==> src/rtl/midori_mask_pkg.sv <==
// Shared constants and FSM encoding for the masked Midori S-box serializer.
package midori_mask_pkg;

  localparam int NIB_W   = 4;
  localparam int STATE_W = 64;
  localparam int NIB_CNT = 16;

  typedef enum logic [1:0] {
    IDLE  = 2'd0,
    FEED  = 2'd1,
    DRAIN = 2'd2,
    DONE  = 2'd3
  } fsm_state_t;

endpackage

==> src/rtl/midori_sbox_serializer_vld_delay_line.sv <==
// LAT-deep valid shift register matching the external S-box pipeline depth; LAT=0 is a wire.
module vld_delay_line #(
  parameter int LAT = 2
) (
  input  logic clk,
  input  logic rst_n,
  input  logic d,
  output logic q
);

  if (LAT == 0) begin : g_wire
    assign q = d;
  end else begin : g_shift
    logic [LAT-1:0] sr;

    always_ff @(posedge clk or negedge rst_n) begin
      if (!rst_n) begin
        sr <= '0;
      end else begin
        sr[0] <= d;
        for (int i = 1; i < LAT; i++) begin
          sr[i] <= sr[i-1];
        end
      end
    end

    assign q = sr[LAT-1];
  end

endmodule

==> src/rtl/midori_sbox_serializer.sv <==
// Nibble-serial sequencer feeding a 3-share S-box pipeline and reassembling the shared result.
// Handshakes: a transfer happens on a rising edge where valid and ready are both high.
module midori_sbox_serializer
  import midori_mask_pkg::*;
#(
  parameter int SB_LAT = 2
) (
  input  logic        clk,
  input  logic        rst_n,
  input  logic        s_valid,
  output logic        s_ready,
  input  logic [63:0] s_x1,
  input  logic [63:0] s_x2,
  input  logic [63:0] s_x3,
  output logic        sb_vld,
  output logic [3:0]  sb_x1,
  output logic [3:0]  sb_x2,
  output logic [3:0]  sb_x3,
  input  logic [3:0]  sb_y1,
  input  logic [3:0]  sb_y2,
  input  logic [3:0]  sb_y3,
  output logic        m_valid,
  input  logic        m_ready,
  output logic [63:0] m_y1,
  output logic [63:0] m_y2,
  output logic [63:0] m_y3
);

  fsm_state_t         state, state_nxt;
  logic [3:0]         issue_cnt, cap_cnt;
  logic [STATE_W-1:0] in1, in2, in3;
  logic [STATE_W-1:0] out1, out2, out3;
  logic               cap_vld;

  vld_delay_line #(.LAT(SB_LAT)) u_vld_dly (
    .clk   (clk),
    .rst_n (rst_n),
    .d     (sb_vld),
    .q     (cap_vld)
  );

  // Each share has its own mux; shares never meet in this block.
  assign sb_vld  = (state == FEED);
  assign sb_x1   = in1[{issue_cnt, 2'b00} +: NIB_W];
  assign sb_x2   = in2[{issue_cnt, 2'b00} +: NIB_W];
  assign sb_x3   = in3[{issue_cnt, 2'b00} +: NIB_W];
  assign s_ready = (state == IDLE);
  assign m_valid = (state == DONE);
  assign m_y1    = out1;
  assign m_y2    = out2;
  assign m_y3    = out3;

  always_comb begin
    state_nxt = state;
    case (state)
      IDLE:  if (s_valid) state_nxt = FEED;
      FEED:  if (issue_cnt == 4'(NIB_CNT - 1)) state_nxt = (SB_LAT == 0) ? DONE : DRAIN;
      DRAIN: if (cap_vld && cap_cnt == 4'(NIB_CNT - 1)) state_nxt = DONE;
      DONE:  if (m_ready) state_nxt = IDLE;
      default: state_nxt = IDLE;
    endcase
  end

  always_ff @(posedge clk or negedge rst_n) begin
    if (!rst_n) begin
      state     <= IDLE;
      issue_cnt <= '0;
      cap_cnt   <= '0;
      in1       <= '0;
      in2       <= '0;
      in3       <= '0;
      out1      <= '0;
      out2      <= '0;
      out3      <= '0;
    end else begin
      state <= state_nxt;
      if (state == IDLE && s_valid) begin
        in1       <= s_x1;
        in2       <= s_x2;
        in3       <= s_x3;
        issue_cnt <= '0;
        cap_cnt   <= '0;
      end
      // Counters wrap back to 0 exactly at the end of their phase.
      if (sb_vld) begin
        issue_cnt <= issue_cnt + 4'd1;
      end
      if (cap_vld) begin
        out1[{cap_cnt, 2'b00} +: NIB_W] <= sb_y1;
        out2[{cap_cnt, 2'b00} +: NIB_W] <= sb_y2;
        out3[{cap_cnt, 2'b00} +: NIB_W] <= sb_y3;
        cap_cnt <= cap_cnt + 4'd1;
      end
    end
  end

endmodule
==> config.mk <==
export PLATFORM = asap7
export DESIGN_NAME = midori_sbox_serializer
export DESIGN_NICKNAME = d
export VERILOG_FILES = /design/src/rtl/midori_mask_pkg.sv /design/src/rtl/midori_sbox_serializer_vld_delay_line.sv /design/src/rtl/midori_sbox_serializer.sv
export SDC_FILE = /design/constraint.sdc
export NUM_CORES = 1
export LEC_CHECK = 0
export CORE_UTILIZATION = 55
export CORNER = WC
export DETAILED_ROUTE_END_ITERATION = 16
export DONT_BUFFER_PORTS = 1
export PLACE_DENSITY = 0.84
export RECOVER_POWER = 25
export SLEW_MARGIN = 10
export SYNTH_ARGS = -nofsm -noshare
export SYNTH_HDL_FRONTEND = slang
export SYNTH_SLANG_ARGS = --single-unit
==> constraint.sdc <==
# times in ps, capacitances in fF
create_clock -name clk -period 380 [get_ports clk]
set_clock_uncertainty 20 [all_clocks]
set_input_delay 19 -clock clk [delete_from_list [all_inputs] [get_ports clk]]
set_output_delay 19 -clock clk [all_outputs]
set_load 0.5 [all_outputs]
# Word level (Yosys, flattened, before mapping)
# Cells that the tools add are included.
# word_totals
register_bits,396
in_bits,208
out_inout_bits,207
# op_classes
add_sub_neg,3
eq_ne,9
n_shift,7
mux,11
reduce_logical,6
# ops
cell,count
64-bit bitwise mux,3
4-bit by 8-bit variable part select with 64-bit output,3
64-bit by 7-bit variable part select with 4-bit output,3
"4-bit by 8-bit variable shift with 64-bit output, first input constant",1
4-bit two-way mux,3
"4-bit by 1-bit adder with 4-bit output, second input constant",2
"4-bit == test, second input constant",2
2-bit two-way mux,4
6-bit negation with 8-bit output,1
2-bit one-hot mux with 4 select lines,1
"2-bit != test, second input constant",3
"2-bit == test, second input constant",2
4-bit AND reduction,1
2-bit nonzero test,2
"2-bit by 1-bit == test with 1-bit output, second input constant",1
1-bit logical AND,2
2-bit zero test,1
"2-bit by 1-bit != test with 1-bit output, second input constant",1

# Longest topological paths before layout
# Gate-level depths: netlist (run 1).
# depth
word_depth,4
depth_mapped,8
ltp_nobuf,6

# Cells and area by module
# From an unflattened synthesis (run 1), not the netlist that was laid out.
# hier_totals
cells_unflattened,1896
area_unflattened_um2,274.541
# modules_own_cells
mod,instances,cells_each,area_per_inst_um2,seq_area_each_um2
midori_sbox_serializer,1,1891,273.594,149.358
vld_delay_line,1,5,0.948,0.758

# Worst setup path before layout (run 1)
# No wires, ideal clock.
# synth_path
kind,register to register
start,reg cap_cnt[1]
end,reg out1[40] (netlist: m_y1[40])
setup_ps,34.1
arrival_ps,370.1
required_ps,325.9
slack_ps,-44.2
path_stages_with_launch,7
path_buffers,1
synth_period_minus_slack_ps,424.2
path_cell_list,DFFASRHQNx1 INVx1 NAND2x1 OR4x1 BUFx3 NAND2x1 OA21x2
# synth_via
elab_chain_len,3
# synth_rtl
item,line_no,source
start: declaration,midori_sbox_serializer.sv:30,"logic [3:0] issue_cnt, cap_cnt;"
start signal: assignment,midori_sbox_serializer.sv:92,cap_cnt <= cap_cnt + 4'd1;
6-bit negation with 8-bit output *,midori_sbox_serializer.sv:89,"out1[{cap_cnt, 2'b00} +: NIB_W] <= sb_y1;"
4-bit by 8-bit variable part select with 64-bit output or 4-bit by 8-bit variable shift with 64-bit output (tied branches),midori_sbox_serializer.sv:89,
64-bit bitwise mux *,midori_sbox_serializer.sv:89,
end signal: indexed assignment,midori_sbox_serializer.sv:89,
end: declaration,midori_sbox_serializer.sv:32,"logic [STATE_W-1:0] out1, out2, out3;"
# Every way passes the cells marked *; elsewhere a longest branch is shown, timed or not.
# A chain may end at the register's enable or synchronous reset.

# Worst setup path after layout (run 1)
# layout_path
start,reg issue_cnt[0]
end,out sb_x2[0]
# layout_via
elab_chain_len,1
# layout_rtl
item,line_no,source
start: declaration,midori_sbox_serializer.sv:30,
start signal: assignment,midori_sbox_serializer.sv:86,issue_cnt <= issue_cnt + 4'd1;
64-bit by 7-bit variable part select with 4-bit output,midori_sbox_serializer.sv:45,"assign sb_x2 = in2[{issue_cnt, 2'b00} +: NIB_W];"
end: declaration,midori_sbox_serializer.sv:17,"output logic [3:0] sb_x2,"
# No other way between the ends.

==> summary.md, run 1 <==
| Metric | Value |
|---|---|
| Top FF cell, synth | `DFFASRHQNx1` |
| Vias in the first global route | `20900` |
| Drt drc | `0` |
| Final-report max-slew violation count | `125` |
| Synthesized area per cell | `0.145 sq um` |
| H-tree depth | `1` |
| Setup WS pre-CTS | `-42.4 ps` |
| First-pass GRT wire length | `12400 um` |
| RSZ-0062 raised after global routing | `true` |
| Gr ovfl total | `0` |
| CTS tree | `built` |
| Ratio of total power to cell area | `13900 nW/um^2` |
| Share of cells above drive strength 1 | `53.1%` |
| Post-Syn Area | `275 sq um` |
| Asr flop ratio synth | `100%` |
| Final Hold Viols | `8` |
| Outcome | `finished with violations` |
| Die ar. | `593 sq um` |
| Seq cells post-synth | `396` |
| DRT M2 WL | `2850 um` |
| Final setup viols | `506` |
| Area delta synth->final | `59.6%` |
| Hold_ws | `-47.4 ps` |
| Simple-Gate Fraction of Synth Area | `18.4%` |
| XOR/XNOR Fraction of Synth Area | `0.0584%` |
| Synth Warn # | `1` |
| Seq/Total Area, Yosys | `54.6%` |
| Vias | `31200` |
| Hold WC Path Type | `in2reg` |
| Mapped Cells | `1892` |
| Largest family of logic cells by synthesized area | `compound AO/OA/AOI/OAI gates` |
| VDD IR max | `0.00798 V` |
| DR WL M4 | `3200 um` |
| Crit path DAT | `572 ps` |
| Vias/cell | `8.28` |
| Top-area cell type share of the netlist area | `54.6%` |
| TritonRoute pass-1 iters | `6` |
| Nets | `3799` |
| Crit path max fanout | `20` |
| Worst setup SP type | `flop` |
| Worst-margin pin slew | `584 ps` |
| Initial Utilization | `55.7%` |
| Slew headroom | `-82.5%` |
| DP Wirelength | `4720 um` |
| DRT Wirelength | `13200 um` |
| Rows | `82` |
| Clock period minus worst slack | `611 ps` |
| Largest net degree at the start of global routing | `397` |
| Final setup margin | `-231 ps` |
| GR Util All Layers | `16.7%` |
| Synth top area cells | `DFFASRHQNx1, AO21x1, NOR2x1` |
| Most frequent cell after synthesis | `AO21x1` |
| Synth unique cells | `32` |
| # Max-Cap Violations | `1` |
| Fillers | `1015` |
| WL/cell | `3.49 um` |
| Iter 0 DRT Violations | `1366` |
| Synth area leader | `DFFASRHQNx1` |
| Crit Path Class | `reg2out` |
| Compound-Gate Fraction of Synth Area | `18.8%` |
| Top cells by count, synth | `AO21x1, DFFASRHQNx1, NOR2x1` |
| # diodes | `0` |
| Worst EP required | `341 ps` |
| CTS sink cnt | `396` |
| Period utilisation layout | `161%` |
| Post-layout power | `0.00609 W` |
| # IOs | `415` |
| Reg clk slew, reported paths | `29 ps` |
| CTS Buf Count | `22` |
| Clock Latency Late Sink | `137 ps` |
| Die Span Y | `24.4 um` |
| Adder-cell area share of the yosys netlist | `0%` |
| GP Congestion | `0.585` |
| CTS max path bufs | `3` |
| Routed wl M3 | `5900 um` |
| Root buf cell | `BUFx8` |
| Placeable Area | `494 sq um` |
| Input/output buffers | `0` |
| Fmax | `1640 MHz` |
| DRT antenna net count | `0` |
| Failing checks | `hold timing, capacitance limit, slew limit, setup timing` |
| Die X | `24.4 um` |
| Leakage | `5290 nW` |
| CP Capture Type | `output pin` |
==> sequential cells by signal, summed over array words and instances, names as in the netlist <==
name                  count
m_y1                     64
in2                      64
m_y3                     64
state                     2
u_vld_dly.g_shift.sr      2
cap_cnt                   4
issue_cnt                 4
in3                      64
m_y2                     64
in1                      64
==> cells in the final DEF (no fill, tap or decap), drive strengths merged, types with 33 or more instances in the layout <==
cell / n
AND2: 106
AND3: 84
AO21: 430
BUF: 1443
DFFASRHQN: 396
INV: 242
NAND2: 71
NOR2: 278
OA21: 39
OA211: 33
TIEHI: 396
==> worst max-delay path: stages, from the launching register on <==
cell,delay (ps)
DFFASRHQNx1,111
BUFx3,53
INVx8,31
NAND2x1,26
OA211x2,66
OR4x1,70
AO222x2,72
==> routing by layer <==
layer | track usage (%) | vias to the layer above
M7 | 0 | -
M1 | - | 9069
M3 | 35.7 | 5521
M2 | 36.2 | 15200
M5 | 3.93 | 170
M6 | 0 | 2
M4 | 6.01 | 1260
==> power breakdown <==
group,switching [W],internal (W)
sequential,0.000503,0.00160
clock,0.000356,0.000366
combinational,0.00156,0.00170
total,0.00242,0.00366
==> cells by family after synthesis <==
logic type,after synthesis
DFF,396
other,1
buffers and inverters,370
and+or+nand+nor,576
xor gates and xnor gates,1
AOI/OAI and AO/OA,548
==> stage by stage <==
stage | cells | setup TNS [ps] | area, sq um | hold slack, ps | util, %
after detailed placement | 2441 | -2780 | 299 | -21.9 | 60.6
after global placement | 2441 | -2341 | 299 | -22.0 | 60.6
after CTS | 3046 | -8660 | 359 | -167 | 72.8
final | 3768 | -23477 | 439 | -47.4 | 88.8
after global routing | 3768 | -24300 | 439 | -50.5 | 88.8
after floorplan | 2287 | -923 | 295 | -29.2 | -
==> worst paths after layout <==
path | start | to | slack, ps | cells after the start
setup / recovery | issue_cnt[0] | sb_x2[0] | -231 | 6
hold / removal | s_x2[15] | in2[15] | -47 | 4
setup reg to reg | state[1] | in1[3] | -70 | 8
hold reg to reg | u_vld_dly.g_shift.sr[0] | u_vld_dly.g_shift.sr[1] | 42 | 1
max in group asynchronous | rst_n | in3[61] | -74 | 8
min in group asynchronous | rst_n | in2[12] | 59 | 6
==> what timing repair did <==
action / 4_1_cts / 5_1_grt
pin swaps: 75 / 51
hold buffers: 508 / 629
resized for setup: 224 / 434
hold endpoints to repair: 787 / 491
cloned: 24 / 48
setup endpoints to repair: 201 / 383
setup buffers: 39 / 52
==> area by class of cell <==
| type | instances | area [sq um] | area share, % |
|---|---|---|---|
| sequential | 396 | 150 | 34.2 |
| timing repair buffer | 1411 | 127 | 28.9 |
| multi-input combinational | 1127 | 120 | 27.4 |
| tie | 396 | 17.3 | 3.95 |
| inverter | 237 | 10.8 | 2.45 |
| clock buffer | 32 | 8.40 | 1.91 |
| tap | 164 | 4.78 | 1.09 |
| clock inverter | 5 | 0.394 | 0.0897 |
(Power assumes the default switching activity.)
==> run 2, diff against run 1 <==
--- a/config.mk
+++ b/config.mk
@@ -7,2 +7,3 @@
 export LEC_CHECK = 0
+export CORE_MARGIN = 2
 export CORE_UTILIZATION = 55
@@ -11,3 +12,3 @@
 export DONT_BUFFER_PORTS = 1
-export PLACE_DENSITY = 0.84
+export PLACE_DENSITY = 0.81
 export RECOVER_POWER = 25
==> constraint.sdc (replaced) <==
# times in ps, capacitances in fF
create_clock -name clk -period 580 [get_ports clk]
set_clock_uncertainty 20 [all_clocks]
set_input_delay 0 -clock clk [delete_from_list [all_inputs] [get_ports clk]]
set_output_delay 0 -clock clk [all_outputs]
set_load 0.5 [all_outputs]
==> summary.md, run 2 (same netlist as run 1, synthesis figures left out) <==
| Metric | Value |
|---|---|
| Fillers | `1584 (was 1015)` |
| GR Util All Layers | `12.6% (was 16.7%)` |
| Iter 0 DRT Violations | `905 (was 1366)` |
| Hold WC Path Type | `in2reg (unchanged)` |
| Crit Path Class | `reg2out (unchanged)` |
| Placeable Area | `493 sq um (was 494 sq um)` |
| WL/cell | `2.94 um (was 3.49 um)` |
| Reg area | `150 sq um (unchanged)` |
| RR Startpoint | `state[0] (was state[1])` |
| Multi-input gate area | `103 sq um (was 120 sq um)` |
| R2R Setup Slk | `5 ps (was -70 ps)` |
| Outcome | `finished with violations (unchanged)` |
| Final setup viols | `7 (was 506)` |
| Clock period minus worst slack | `587 ps` |
| Clock Latency Late Sink | `136 ps (was 137 ps)` |
| GP Congestion | `0.588 (was 0.585)` |
| Commonest non-fill, non-tap cells in the layout | `BUFx2, AO21x1, DFFASRHQNx1, TIEHIx1, NOR2x1 (was BUFx2, AO21x1, DFFASRHQNx1, TIEHIx1, INVx1)` |
| Nets | `3489 (was 3799)` |
| RSZ-0062 raised after global routing | `true (unchanged)` |
| Crit path DAT | `567 ps (was 572 ps)` |
| TritonRoute pass-1 iters | `4 (was 6)` |
| First-pass GRT wire length | `11200 um (was 12400 um)` |
| Largest net degree at the start of global routing | `145 (was 397)` |
| Vias | `26500 (was 31200)` |
| Rows | `82 (unchanged)` |
| Worst Hold Endpoint | `in3[29] (was in2[15])` |
| Ratio of total power to cell area | `10000 nW/um^2 (was 13900 nW/um^2)` |
| # Max-Cap Violations | `3 (was 1)` |
| HP Start | `s_x3[29] (was s_x2[15])` |
| Slew headroom | `-219% (was -82.5%)` |
| Most common cell after layout, fill and taps aside | `BUFx2 (unchanged)` |
| Die X | `26.4 um (was 24.4 um)` |
| CTS tree | `built (unchanged)` |
| Vias in the first global route | `18800 (was 20900)` |
| Root buf cell | `BUFx8 (unchanged)` |
| Internal power | `0.00239 W (was 0.00366 W)` |
| Input/output buffers | `0 (unchanged)` |
| CTS Buf Count | `23 (was 22)` |
| Post-route cell area | `376 sq um (was 439 sq um)` |
| P_sw | `0.00138 W (was 0.00242 W)` |
| # diodes | `0 (unchanged)` |
| Worst-margin pin slew | `1020 ps (was 584 ps)` |
| Die ar. | `694 sq um (was 593 sq um)` |
| Combinational Power Share | `53.3% (was 53.6%)` |
| Seq pwr share | `34.2% (was 34.5%)` |
| DRT antenna net count | `0 (unchanged)` |
| Initial Utilization | `55.8% (was 55.7%)` |
| Vias/cell | `7.65 (was 8.28)` |
| Drt drc | `0 (unchanged)` |
| Final setup margin | `-7.44 ps (was -231 ps)` |
| Die Span Y | `26.4 um (was 24.4 um)` |
| Worst reg-to-reg path cell count | `7 (was 8)` |
| Min-Delay Path Depth | `3 (was 4)` |
| Area delta synth->final | `36.8% (was 59.6%)` |
| CP Capture Type | `output pin (unchanged)` |
| Final Hold Viols | `48 (was 8)` |
| Gr ovfl total | `0 (unchanged)` |
| DP Wirelength | `4890 um (was 4720 um)` |
| Worst reg2reg endpoint | `in2[12] (was in1[3])` |
| # IOs | `415 (unchanged)` |
| Crit path max fanout | `19 (was 20)` |
| Share of cells above drive strength 1 | `40.7% (was 53.1%)` |
| Hold_ws | `-99.9 ps (was -47.4 ps)` |
| Period utilisation layout | `101%` |
| Leakage | `3550 nW (was 5290 nW)` |
| Failing checks | `hold timing, capacitance limit, slew limit, setup timing (unchanged)` |
| Sw frac | `36.7% (was 39.7%)` |
| Fmax | `1700 MHz` |
| Final-report max-slew violation count | `399 (was 125)` |
| Clk pwr share | `12.5% (was 11.9%)` |
| Worst setup SP type | `flop (unchanged)` |
| Reg clk slew, reported paths | `27 ps (was 29 ps)` |
| Total negative slack | `-28.3 ps (was -23477 ps)` |
| H-tree depth | `1 (unchanged)` |
| DRT Wirelength | `10200 um (was 13200 um)` |
| Worst EP required | `560 ps (was 341 ps)` |
| VDD IR max | `0.00594 V (was 0.00798 V)` |
| CTS max path bufs | `3 (unchanged)` |
| CTS sink cnt | `396 (unchanged)` |
| DP Area | `289 sq um (was 299 sq um)` |
## run 2: cell count changes in the layout (fill, tap and decap cells not counted), moves of 76 or more
cell / previous run / this run
BUFx6f: 98 / 4
NOR2x1: 57 / 276
NOR2x2: 221 / 1
BUFx2: 1184 / 1086
BUFx12f: 77 / 1
## run 2: routing by layer
metal / GRT usage (%) / wire length [um]
M7: 0 / 8
M6: 0 / 15
M5: 3.06 / 621
M4: 5.75 / 2200
M3: 26.5 / 4850
M2: 26.2 / 2490
## run 2: how the worst max path moves through the flow
stage / to / start / cells after the start
global placement: m_y1[38] / cap_cnt[0] / 5
finish: sb_x2[2] / issue_cnt[1] / 5
CTS: sb_x2[2] / issue_cnt[2] / 5
floorplan: m_y1[40] / cap_cnt[1] / 6
global route: sb_x1[0] / issue_cnt[0] / 7
detailed placement: m_y3[39] / cap_cnt[0] / 6
## run 2: worst max-delay path, cell delays in order (launching register included)
cell	delay [ps]
DFFASRHQNx1	124
INVx1	44
AND2x6	61
OA211x2	66
OR4x1	65
AO222x2	68
## run 2: layout make-up
class,instances,share of cell area [%]
timing repair inverter,1,0.0310
multi-input combinational,1125,27.3
clock inverter,8,0.206
clock buffer,32,2.20
tie,396,4.61
tap,164,1.27
timing repair buffer,1101,21.6
sequential,396,39.9
inverter,237,2.79
## run 2: power by group through the flow
| stage | Combinational, W | Clock [W] | Sequential [W] |
|---|---|---|---|
| floorplan | 0.00115 | 0 | 0.00122 |
| global placement | 0.00124 | 0 | 0.00125 |
| detailed placement | 0.00126 | 0 | 0.00126 |
| CTS | 0.00152 | 0.000460 | 0.00125 |
| global route | 0.00206 | 0.000483 | 0.00129 |
| finish | 0.00201 | 0.000471 | 0.00129 |
## run 2: repair_timing
action,4_1_cts,5_1_grt
setup endpoints to repair,12,12
hold buffers,480,580
setup buffers,4,1
endpoints found under the hold margin,786,193
pin swaps,0,1
gates cloned,1,1
## run 2: per-stage QoR
| stage | power [W] | worst slack, ps | std cells | util (%) |
|---|---|---|---|---|
| after CTS | 0.00323 | 3.64 | 2878 | 67.8 |
| after global routing | 0.00383 | -17.3 | 3460 | 76.3 |
| after floorplan | 0.00237 | 156 | 2287 | - |
| after detailed placement | 0.00251 | 91.1 | 2353 | 58.6 |
| after global placement | 0.00249 | 101 | 2353 | 58.6 |
| final | 0.00377 | -7.44 | 3460 | 76.3 |
==> run 3, diff against run 2 <==
- CORE_ASPECT_RATIO: not set -> 1.25
- REMOVE_ABC_BUFFERS: not set -> 1
- SKIP_CTS_REPAIR_TIMING: not set -> 1
==> summary.md, run 3 (same netlist as run 1, synthesis figures left out) <==
| Metric | Value |
|---|---|
| Crit-path slowest cell | `DFFASRHQNx1 (unchanged)` |
| Leakage | `3060 nW (was 3550 nW)` |
| First-pass GRT wire length | `9690 um (was 11200 um)` |
| Hold WC Path Type | `in2reg (unchanged)` |
| Die Span Y | `29.0 um (was 26.4 um)` |
| Root buf cell | `BUFx8 (unchanged)` |
| # diodes | `0 (unchanged)` |
| Slew headroom | `-206% (was -219%)` |
| Commonest non-fill, non-tap cells in the layout | `BUFx2, AO21x1, DFFASRHQNx1, TIEHIx1, NOR2x1 (unchanged)` |
| Worst-margin pin slew | `979 ps (was 1020 ps)` |
| DRT antenna net count | `0 (unchanged)` |
| # IOs | `415 (unchanged)` |
| Ratio of total power to cell area | `9710 nW/um^2 (was 10000 nW/um^2)` |
| CP most frequent cell | `BUFx12f` |
| Vias/cell | `7.54 (was 7.65)` |
| Crit path max fanout | `13 (was 19)` |
| CTS Buf Count | `22 (was 23)` |
| VDD IR max | `0.00389 V (was 0.00594 V)` |
| Routed wl M3 | `3950 um (was 4850 um)` |
| DR top layer | `M7 (unchanged)` |
| Worst EP required | `560 ps (about the same)` |
| Drt drc | `0 (unchanged)` |
| Reg clk slew, reported paths | `29 ps (was 27 ps)` |
| Final Hold Viols | `194 (was 48)` |
| CTS max path bufs | `3 (unchanged)` |
| Period utilisation layout | `104% (was 101%)` |
| Multi-input gate area | `103 sq um (about the same)` |
| Slowest stage delay, CP | `127 ps (was 124 ps)` |
| Vias in the first global route | `16100 (was 18800)` |
| Vias | `22100 (was 26500)` |
| Post-layout power | `0.00330 W (was 0.00377 W)` |
| Crit Path Class | `reg2out (unchanged)` |
| Setup WS pre-CTS | `88.6 ps (was 91.1 ps)` |
| Final setup viols | `11 (was 7)` |
| Failing checks | `hold timing, capacitance limit, slew limit, setup timing (unchanged)` |
| WL/cell | `2.79 um (was 2.94 um)` |
| Final-report max-slew violation count | `312 (was 399)` |
| Final setup margin | `-21.5 ps (was -7.44 ps)` |
| Worst setup SP type | `flop (unchanged)` |
| Cell Chain, Critical Path | `BUFx3 -> BUFx12f -> BUFx12f -> AND2x2 -> AO21x1 -> AO22x1 -> OR3x1 -> NAND2x1 (was INVx1 -> AND2x6 -> OA211x2 -> OR4x1 -> AO222x2)` |
| H-tree depth | `1 (unchanged)` |
| Die ar. | `696 sq um (was 694 sq um)` |
| DRT Wirelength | `8190 um (was 10200 um)` |
| Crit path DAT | `581 ps (was 567 ps)` |
| GP Congestion | `0.588 (about the same)` |
| Iter 0 DRT Violations | `846 (was 905)` |
| Die X | `24.0 um (was 26.4 um)` |
| Clock Latency Late Sink | `133 ps (was 136 ps)` |
| Share of cells above drive strength 1 | `29.0% (was 40.7%)` |
| Fillers | `1814 (was 1584)` |
| DR WL M4 | `1700 um (was 2200 um)` |
| Outcome | `finished with violations (unchanged)` |
| Nets | `2943 (was 3489)` |
| DRT M2 WL | `2120 um (was 2490 um)` |
| GR Util All Layers | `10.9% (was 12.6%)` |
| CTS sink cnt | `396 (unchanged)` |
| TritonRoute pass-1 iters | `6 (was 4)` |
| Clock period minus worst slack | `601 ps (was 587 ps)` |
| DP Wirelength | `4850 um (was 4890 um)` |
| RSZ-0062 raised after global routing | `true (unchanged)` |
| Largest net degree at the start of global routing | `143 (was 145)` |
| CP Capture Type | `output pin (unchanged)` |
| Most common cell after layout, fill and taps aside | `BUFx2 (unchanged)` |
| Fmax | `1660 MHz (was 1700 MHz)` |
| Area delta synth->final | `23.6% (was 36.8%)` |
| Placeable Area | `490 sq um (was 493 sq um)` |
| Reg area | `150 sq um (unchanged)` |
| Input/output buffers | `0 (unchanged)` |
| Hold_ws | `-128 ps (was -99.9 ps)` |
| Initial Utilization | `56.1% (was 55.8%)` |
| Gr ovfl total | `0 (unchanged)` |
| CTS tree | `built (unchanged)` |
| # Max-Cap Violations | `2 (was 3)` |
| Rows | `91 (was 82)` |
## run 3: cell types whose count changed in the layout (fill, tap and decap cells not counted), sizes merged
cell | before | now
BUF | 1133 | 590
CKINVDC | 0 | 1
INV | 246 | 243
## run 3: routing by layer
layer  global-route usage, %  vias up
M1                         -     7357
M2                      22.5    11600
M3                      20.8     2818
M4                      7.31      364
M5                      3.43       10
M6                         0        2
M7                         0        -
## run 3: layout make-up
| cell class | instances | share of cell area [%] |
|---|---|---|
| Clock buffer | 36 | 2.65 |
| Sequential cell | 396 | 44.2 |
| Timing Repair Buffer | 554 | 12.7 |
| Timing Repair inverter | 3 | 0.116 |
| Clock inverter | 4 | 0.202 |
| Multi-Input combinational cell | 1125 | 30.4 |
| Tie cell | 396 | 5.10 |
| Inverter | 237 | 3.09 |
| Tap cell | 182 | 1.56 |
## run 3: power breakdown
group	total, W	switching (W)	leakage (nW)	internal, W
logic	0.00155	0.000736	1960	0.000812
clock network	0.000478	0.000222	200	0.000256
registers	0.00127	0.000219	907	0.00105
## run 3: worst max-delay path: cells and delay by family, from the launching register on
family | cells | cell delay [ps]
AOI/OAI and AO/OA | 2 | 75
buffers and inverters | 3 | 119
DFF | 1 | 127
and+or+nand+nor | 3 | 111
## run 3: final timing paths
check	start	to	slack, ps	depth (start not counted)
worst max-delay path	issue_cnt[0]	sb_x1[0]	-21	8
min in group asynchronous	rst_n	u_vld_dly.g_shift.sr[0]	74	6
worst min-delay path	s_x3[62]	in3[62]	-128	2
max in group asynchronous	rst_n	in3[0]	100	6
worst max register to register	state[0]	in3[10]	50	5
worst min register to register	u_vld_dly.g_shift.sr[0]	u_vld_dly.g_shift.sr[1]	46	1
## run 3: metrics by stage
stage | util [%] | cells | TNS (ps) | instance area (sq um)
after global routing | 69.4 | 2933 | -308 | 340
after global placement | 59.2 | 2373 | 0 | 290
after detailed placement | 59.2 | 2373 | 0 | 290
after floorplan | - | 2154 | -394598 | 280
after CTS | 61.1 | 2413 | -478 | 299
final | 69.4 | 2933 | -158 | 340
